$ cat src/rtl/pc_sequencer.sv
// rtl/pc_sequencer.sv - next-PC and fetch control (optional PC_MISALIGN_TRAP_EN)
module pc_sequencer #(
    parameter int unsigned PC_INC = 4,
    parameter int unsigned WORD_W = 32
) (
    input  logic              CLK,
    input  logic              nRST,
    input  logic [WORD_W-1:0] pco,
    input  logic              ihit,
    input  logic              stall,
    input  logic              branch_take,
    input  logic [WORD_W-1:0] branch_target,
    input  logic              jump_en,
    input  logic [WORD_W-1:0] jump_target,
    input  logic              halt_req,
    output logic              WEN,
    output logic [WORD_W-1:0] pci,
    output logic              halt,
    output logic              imemREN,
    output logic              instr_valid,
    output logic              misalign
);

    typedef enum logic [1:0] {BOOT, FETCH, HALTED} state_t;

    state_t             state, state_n;
    logic               pending_v, pending_v_n;
    logic [WORD_W-1:0]  pending_tgt, pending_tgt_n;
    logic               redir;
    logic [WORD_W-1:0]  tgt;
    logic               wen_raw;
    logic [WORD_W-1:0]  pci_raw;
    logic               ren_raw;
    logic               valid_raw;
    logic               wen_fin;
    logic [WORD_W-1:0]  pci_fin;
`ifdef PC_MISALIGN_TRAP_EN
    logic               misalign_q;
    logic               trap;
`endif

    assign redir = branch_take | jump_en;
    assign tgt   = branch_take ? branch_target : jump_target;

    // State and pending-redirect registers; reset drops any held redirect
    always_ff @(posedge CLK) begin
        if (!nRST) begin
            state       <= BOOT;
            pending_v   <= 1'b0;
            pending_tgt <= '0;
        end else begin
            state       <= state_n;
            pending_v   <= pending_v_n;
            pending_tgt <= pending_tgt_n;
        end
    end

    // Fetch arbitration: redirect > pending apply > halt > sequential > wait
    always_comb begin
        state_n       = state;
        pending_v_n   = pending_v;
        pending_tgt_n = pending_tgt;
        wen_raw       = 1'b0;
        pci_raw       = '0;
        ren_raw       = 1'b0;
        valid_raw     = 1'b0;
        case (state)
            BOOT: state_n = FETCH;
            FETCH: begin
                ren_raw = 1'b1;
                if (redir && ihit) begin
                    wen_raw     = 1'b1;
                    pci_raw     = tgt;
                    pending_v_n = 1'b0;
                end else if (redir) begin
                    pending_v_n   = 1'b1;
                    pending_tgt_n = tgt;
                end else if (pending_v && ihit) begin
                    wen_raw     = 1'b1;
                    pci_raw     = pending_tgt;
                    pending_v_n = 1'b0;
                end else if (halt_req && !pending_v) begin
                    state_n = HALTED;
                end else if (ihit && !stall) begin
                    wen_raw   = 1'b1;
                    pci_raw   = pco + WORD_W'(PC_INC);
                    valid_raw = 1'b1;
                end
            end
            default: state_n = HALTED;
        endcase
`ifdef PC_MISALIGN_TRAP_EN
        trap = wen_raw && (pci_raw[1:0] != 2'b00);
        if (trap) begin
            state_n     = HALTED;
            pending_v_n = 1'b0;
        end
        wen_fin = wen_raw && !trap;
        pci_fin = trap ? '0 : pci_raw;
`else
        wen_fin = wen_raw;
        pci_fin = pci_raw;
`endif
    end

`ifdef PC_MISALIGN_TRAP_EN
    // Sticky misalignment flag, cleared only by reset
    always_ff @(posedge CLK) begin
        if (!nRST)
            misalign_q <= 1'b0;
        else if (trap)
            misalign_q <= 1'b1;
    end
    assign misalign = nRST & misalign_q;
`else
    assign misalign = 1'b0;
`endif

    // Outputs are forced low while reset is held
    always_comb begin
        WEN         = nRST & wen_fin;
        pci         = nRST ? pci_fin : '0;
        imemREN     = nRST & ren_raw;
        instr_valid = nRST & valid_raw;
        halt        = nRST & (state == HALTED);
    end

endmodule

$ cat config.mk
export PLATFORM = ihp-sg13g2
export DESIGN_NAME = pc_sequencer
export DESIGN_NICKNAME = d
export VERILOG_FILES = /design/src/rtl/pc_sequencer.sv
export SDC_FILE = /design/constraint.sdc
export NUM_CORES = 1
export LEC_CHECK = 0
export ABC_CLOCK_PERIOD_IN_PS = 1270
export BUFFER_PORTS_ARGS = -buffer_cell sg13g2_buf_2
export CORE_MARGIN = 20
export CORE_UTILIZATION = 53
export DETAILED_ROUTE_END_ITERATION = 8
export PLACE_DENSITY = 0.83
export RECOVER_POWER = 50
export SKIP_CTS_REPAIR_TIMING = 1
export SLEW_MARGIN = 20
export SYNTH_ARGS = -nofsm -noshare
export SYNTH_HDL_FRONTEND = slang
export SYNTH_SLANG_ARGS = --single-unit
$ cat constraint.sdc
create_clock -name CLK -period 1.27 [get_ports CLK]
set_input_delay 0.0635 -clock CLK [delete_from_list [all_inputs] [get_ports CLK]]
set_output_delay 0.0635 -clock CLK [all_outputs]
set_load 0.05 [all_outputs]
==> results of run 1 <==
cell usage after synthesis, types with 4 or more instances:
| cell | n |
|---|---|
| nand3_1 | 15 |
| and3_1 | 7 |
| nand3b_1 | 28 |
| xnor2_1 | 9 |
| buf_4 | 6 |
| nand2_1 | 40 |
| and2_1 | 17 |
| mux2_1 | 10 |
| a21oi_1 | 57 |
| nor2b_1 | 30 |
| nand4_1 | 16 |
| a221oi_1 | 5 |
| nor2_1 | 48 |
| or4_1 | 5 |
| nand2b_1 | 7 |
| xor2_1 | 11 |
| a22oi_1 | 9 |
| nor4_1 | 4 |
| nor3_1 | 20 |
| buf_1 | 30 |
| o21ai_1 | 50 |
| buf_2 | 7 |
| inv_1 | 16 |
| dfrbpq_1 | 35 |
worst max-delay path, delay by kind of cell (launching register included):
family                 cells  cell delay [ns]
AND/OR/NAND/NOR            3             0.51
buffers and inverters      2             0.27
AO/OA/AOI/OAI              2             0.15
flip-flops                 1             0.19
power by group through the flow:
stage | clock network, mW | registers, mW | logic (mW)
5_1_grt | 0.619 | 1.61 | 0.767
4_1_cts | 0.565 | 1.60 | 0.622
3_3_place_gp | 0 | 1.62 | 0.601
2_1_floorplan | 0 | 1.61 | 0.373
3_5_place_dp | 0 | 1.62 | 0.619
6_report | 0.559 | 1.61 | 0.710
layer usage:
| layer | vias up | part of all wire | wire length [um] |
|---|---|---|---|
| Metal5 | - | 0 | 0 |
| Metal4 | 0 | 0.041 | 730 |
| Metal3 | 132 | 0.42 | 7600 |
| Metal2 | 1927 | 0.54 | 9640 |
| Metal1 | 2159 | - | - |
registers in the layout, summed over array words and instances (netlist names):
| signal | flops |
|---|---|
| pending_v | 1 |
| pending_tgt | 32 |
| state | 2 |
how the worst min path moves through the flow:
| stage | endpoint | from | cells past startpoint | slack [ns] |
|---|---|---|---|---|
| 2_1_floorplan | pending_v | ihit | 2 | 0.20 |
| 3_3_place_gp | state[0] | nRST | 2 | 0.25 |
| 3_5_place_dp | state[0] | nRST | 2 | 0.25 |
| 4_1_cts | state[0] | nRST | 2 | 0.01 |
| 5_1_grt | state[0] | nRST | 2 | 0.01 |
| 6_report | state[0] | nRST | 2 | 0.02 |
layout make-up:
type                    count  area [sq um]  area share
clock buffers               9           131      0.0148
clock inverters             5          27.2     0.00308
inverters                  16          99.8      0.0113
multi-input cells         396          4000       0.452
flip-flops and latches     35          1720       0.194
tie cells                  36           261      0.0295
repair buffers            224          2610       0.295
kinds of logic (layout without fill, tap and decap cells):
group / count (synthesis) / after routing / synth area share
buffers and inverters: 59 / 254 / 0.0746
AO/OA/AOI/OAI: 122 / 122 / 0.189
other: 2 / 36 / 0.00238
XOR/XNOR: 20 / 20 / 0.0475
AND/OR/NAND/NOR: 244 / 244 / 0.376
flip-flops: 35 / 35 / 0.281
multiplexers: 10 / 10 / 0.0297
through the flow:
stage | power [mW] | hold slack (ns) | cells | util | cell area [sq um]
finish | 2.87 | 0.0238 | 721 | 0.810 | 8850
global route | 2.99 | 0.0118 | 721 | 0.810 | 8850
CTS | 2.79 | 0.0116 | 706 | 0.733 | 8010
detailed placement | 2.24 | 0.252 | 692 | 0.719 | 7850
global placement | 2.22 | 0.253 | 692 | 0.719 | 7850
floorplan | 1.99 | 0.203 | 526 | - | 6370
==> metrics.yaml, run 1 <==
yosysUniqueCellTypes: 32
netlist_instances: 492
drtIter0Drc: 271
clock_path_buffers: 2
nWellTaps: 0
grt.total_usage: 0.103
period_share: 1.11
syn_area_sq_um: 6110
antenna_found_initial: 0
globalRouteOverflowTotal: 0
combPwrFrac: 0.247
worst_r2r_endpoint: "pending_tgt[25]"
dp_slack_ns: -0.0459
finalSetupViolCount: 31
clkPwrFrac: 0.194
drtAntennaViolNets: 0
drv_fanout: 0
setup-tns-final_ns: -2.27
grt_max_degree: 9
max-slew-margin-rel: 0.924
final_net_count: 821
seq_area_frac_synth: 0.281
p_sw_mw: 0.689
top_usage_layer: "Metal2"
cts_htree_levels: 3
rsz0062_at_grt: "yes"
synth_seq_cells: 35
synth_top_area_share: 0.281
end_kind: "output pin"
crit_chain: "nor2b_2 > and3_2 > and3_1 > buf_2 > a22oi_1 > o21ai_1 > buf_4"
use_metal3: 0.157
status: "finished, violations left"
synth_area_leaders: "dfrbpq_1 28%, a21oi_1 8.5%, o21ai_1 7.4%"
drive_gt1_frac: 0.282
fillers: 457
cp.required_ns: 1.21
power_density_nw_per_um2: 325
syn_area_per_cell_sq_um: 12.4
final_common_cell: "buf_2"
pin_count: 140
metal2_usage: 0.266
clkTransAtPathRegs_ns: 0.04
rr_worst_depth: 7
worstPathMaxFanout: 5
tightest_slew_ns: 0.192
start_util: 0.559
numCtsBuffers: 9
die-height_um: 147
syn2layout_area_growth_pct: 44.9
cts.sink_count: 35
yosysTopAreaCell: "dfrbpq_1"
grtUsagemetal4: 0.00449
critPathLaunch: "state[0]"
port_buffers: 138
slew_viol_final: 0
drc_errors: 0
synth_warnings: 1
seqPwrFrac: 0.559
vias: 4218
max_clock_freq_mhz: 711
die_w_um: 147
layout_common_cells: "113 x buf_2, 52 x buf_1, 51 x a21oi_1"
vias_per_cell: 5.85
violations: "setup timing"
r2r-start: "state[0]"
core_area_sq_um: 10900
avgRoutedWirePerCell_um: 24.9
power_leakage_nw: 206
postLayoutSetupSlackWorst_ns: -0.136
grt_first_pass_wirelength_um: 25400
slowest_delay_ns: 0.20
dieArea_sq_um: 21700
diodes: 0
routed_wl_um: 18000
crit_path_end: "pci[7]"
startpoint_type: "flop"
hold_viol_final: 0
cp.arrival_ns: 1.34
p_sw_frac: 0.240
first_global_vias: 3963
rrSetupSlack_ns: 0.09
firstDrtPassIters: 4
max_cap_viol_count: 0
rows: 27
fin_skew_ns: 0.00654
cts_tree: "done"
clock-root-buffer: "buf_4"
ys.flop_type: "dfrbpq_1"
gp_congestion: 0.575
dp_hpwl_um: 14300
period_minus_slack_ns: 1.41
timing_worst_setup_path_type: "flop to output pin"
clk_latency_ns: 0.23
hp-class: "input pin to flop"
ir_worst_vdd_v: 0.00328
p_int_mw: 2.19
slowest_stage: "and3_2"
Power figures use the tool's default switching activity.
==> run 2: changes to the inputs <==
ABC_CLOCK_PERIOD_IN_PS = default   (was 1270)
PLACE_DENSITY = default   (was 0.83)
PLACE_DENSITY_LB_ADDON = 0.08   (was default)
SKIP_CTS_REPAIR_TIMING = default   (was 1)
==> run 2 against run 1 <==
The run still ends with setup timing unresolved. Sequential cell count unchanged. Critical path depth increased by 3. Power increased by 0.67%. Die area unchanged. Setup slack got worse by 0.022 ns. Sequential power about the same. Sequential share of layout area about the same. First-iteration DRC count decreased by 8.9%. Clock skew decreased by 0.0011 ns. Critical path type unchanged. Critical endpoint is now pci[6]. Largest cell class unchanged. Highest routed layer is now Metal5.
==> metrics.yaml, run 2 (synthesis results as in run 1) <==
status: "finished, violations left"
violations: "setup timing"
max_cap_viol_count: 0  # unchanged
timing_worst_setup_path_type: "flop to output pin"
avgRoutedWirePerCell_um: 24.8  # -0.38%
hold_viol_final: 0  # unchanged
period_minus_slack_ns: 1.43  # +0.0221 ns
drtIter0Drc: 247  # -8.9%
drc_errors: 0  # unchanged
cp.arrival_ns: 1.36  # +0.02 ns
tightest_slew_ns: 0.242  # +0.0506 ns
r2r-start: "state[0]"
start_util: 0.559  # unchanged
finalPower_mw: 2.89  # +0.67%
globalRouteOverflowTotal: 0  # unchanged
slew_viol_final: 0  # unchanged
firstDrtPassIters: 4  # unchanged
grt_max_degree: 9  # unchanged
whs_endpoint: "state[0]"
drive_gt1_frac: 0.286  # +0.00474
clock-root-buffer: "buf_4"
cts_htree_levels: 3  # unchanged
worst_r2r_endpoint: "pending_tgt[23]"
p_sw_frac: 0.242  # +0.00248
clk_latency_ns: 0.23  # about the same
final_common_cell: "buf_2"
fin_skew_ns: 0.00545  # -0.00109 ns
die-height_um: 147  # unchanged
finalSetupViolCount: 37  # +19%
power_leakage_nw: 198  # -4.2%
cts-hold-fix-buffers: 0
worst_hold_path.num_cells: 2  # unchanged
max_clock_freq_mhz: 700  # -1.6%
cts_tree: "done"
final_cells: 737  # +2.2%
multi_input_area_sq_um: 4000  # unchanged
cp.required_ns: 1.21  # about the same
end_kind: "output pin"
first_global_vias: 4300  # +8.5%
pin_count: 140  # unchanged
power_density_nw_per_um2: 326  # +0.42%
slowest_delay_ns: 0.22  # +0.02 ns
numCtsBuffers: 9  # unchanged
fillers: 476  # +4.2%
ir_worst_vdd_v: 0.00427  # +30%
crit_chain: "nor2b_2 > buf_2 > buf_2 > nand3_1 > buf_4 > nor2_2 > buf_8 > a22oi_1 > o21ai_1 > buf_4"
largest_reg_flops: 32  # unchanged
drv_fanout: 0  # unchanged
grt_first_pass_wirelength_um: 27200  # +7.3%
worstPathMaxFanout: 7  # +2
p_sw_mw: 0.701  # +1.7%
slowest_stage: "dfrbpq_1"
top_regs: "pending_tgt (32), state (2), pending_v (1)"
seq_area_sq_um: 1720  # unchanged
dp_hpwl_um: 14300  # about the same
placed_cells: 696  # +0.58%
fin_util: 0.812  # +0.00199
rrSetupSlack_ns: -0.06  # -0.15 ns
rsz0062_at_grt: "yes"
dieArea_sq_um: 21700  # unchanged
routed_wl_um: 18300  # +1.8%
syn2layout_area_growth_pct: 45.2
final_net_count: 837  # +1.9%
rr_worst_depth: 9  # +2
vias: 4304  # +2.0%
seqPwrFrac: 0.554  # -0.005
core_area_sq_um: 10900  # unchanged
clkTransAtPathRegs_ns: 0.04  # about the same
nWellTaps: 0  # unchanged
max-slew-margin-rel: 0.903  # -0.0202
rows: 27  # unchanged
dp_slack_ns: 0.000174  # +0.0461 ns
die_w_um: 147  # unchanged
clkPwrFrac: 0.194  # about the same
antenna_found_initial: 0  # unchanged
hp-class: "input pin to flop"
gp_congestion: 0.554  # -3.7%
p_int_mw: 2.19  # +0.34%
period_share: 1.12  # +0.0174
drtAntennaViolNets: 0  # unchanged
cts.sink_count: 35  # unchanged
postLayoutSetupSlackWorst_ns: -0.158  # -0.0221 ns
diodes: 0  # unchanged
vias_per_cell: 5.84  # -0.18%
grt.total_usage: 0.111  # +0.00736
clock_path_buffers: 2  # unchanged
max_flop_register: "pending_tgt"
port_buffers: 138  # unchanged
combPwrFrac: 0.252  # +0.005
hp-start: "nRST"
startpoint_type: "flop"
layout_common_cells: "119 x buf_2, 66 x buf_1, 51 x a21oi_1"
run 2: cell count changes in the layout (fill, tap and decap cells not counted), sizes merged:
cell / change
buf: +16
run 2: how the worst max path moves through the flow:
stage	start	to	slack, ns
floorplan	pending_v	pci[24]	0.002
global placement	pco[4]	pci[30]	0.03
detailed placement	pco[4]	pci[30]	0.0002
CTS	pending_v	pci[30]	-0.06
global route	state[1]	pci[6]	-0.23
finish	state[1]	pci[6]	-0.16
run 2: through the flow:
step	instance area [sq um]	hold WS, ns	TNS (ns)
2_1_floorplan	6370	0.203	0
3_3_place_gp	7890	0.252	0
3_5_place_dp	7890	0.254	0
4_1_cts	8600	0.00342	-0.813
5_1_grt	8870	0.0240	-6.81
6_report	8870	0.0352	-3.05
run 2: what timing repair did:
item / CTS / global route
setup buffers: 22 / 6
pin swaps: 24 / 18
setup endpoints to repair: 33 / 46
resized for setup: 62 / 45
run 2: area by class of cell:
class                   count  share of cell area
flip-flops and latches     35               0.193
clock buffers               9              0.0147
inverters                  16              0.0110
clock inverters             5             0.00307
repair buffers            240               0.297
tie cells                  36              0.0295
multi-input cells         396               0.451
run 2: critical path: cells and delay by family (launching register included):
| family | cells | cell delay, ns |
|---|---|---|
| buf+inv | 5 | 0.54 |
| simple gates | 3 | 0.24 |
| flops | 1 | 0.22 |
| compound gates | 2 | 0.13 |
run 2: power groups by stage:
stage / logic, mW / clock network, mW / registers (mW)
floorplan: 0.373 / 0 / 1.61
global route: 0.793 / 0.622 / 1.61
finish: 0.729 / 0.561 / 1.60
CTS: 0.673 / 0.577 / 1.60
detailed placement: 0.623 / 0 / 1.62
global placement: 0.607 / 0 / 1.62
run 2: layer usage:
metal | wire, um | share of wire | global-route usage
Metal4 | 1000 | 0.055 | 0.00385
Metal3 | 7730 | 0.42 | 0.168
Metal5 | 47 | 0.0026 | 0
Metal2 | 9520 | 0.52 | 0.286
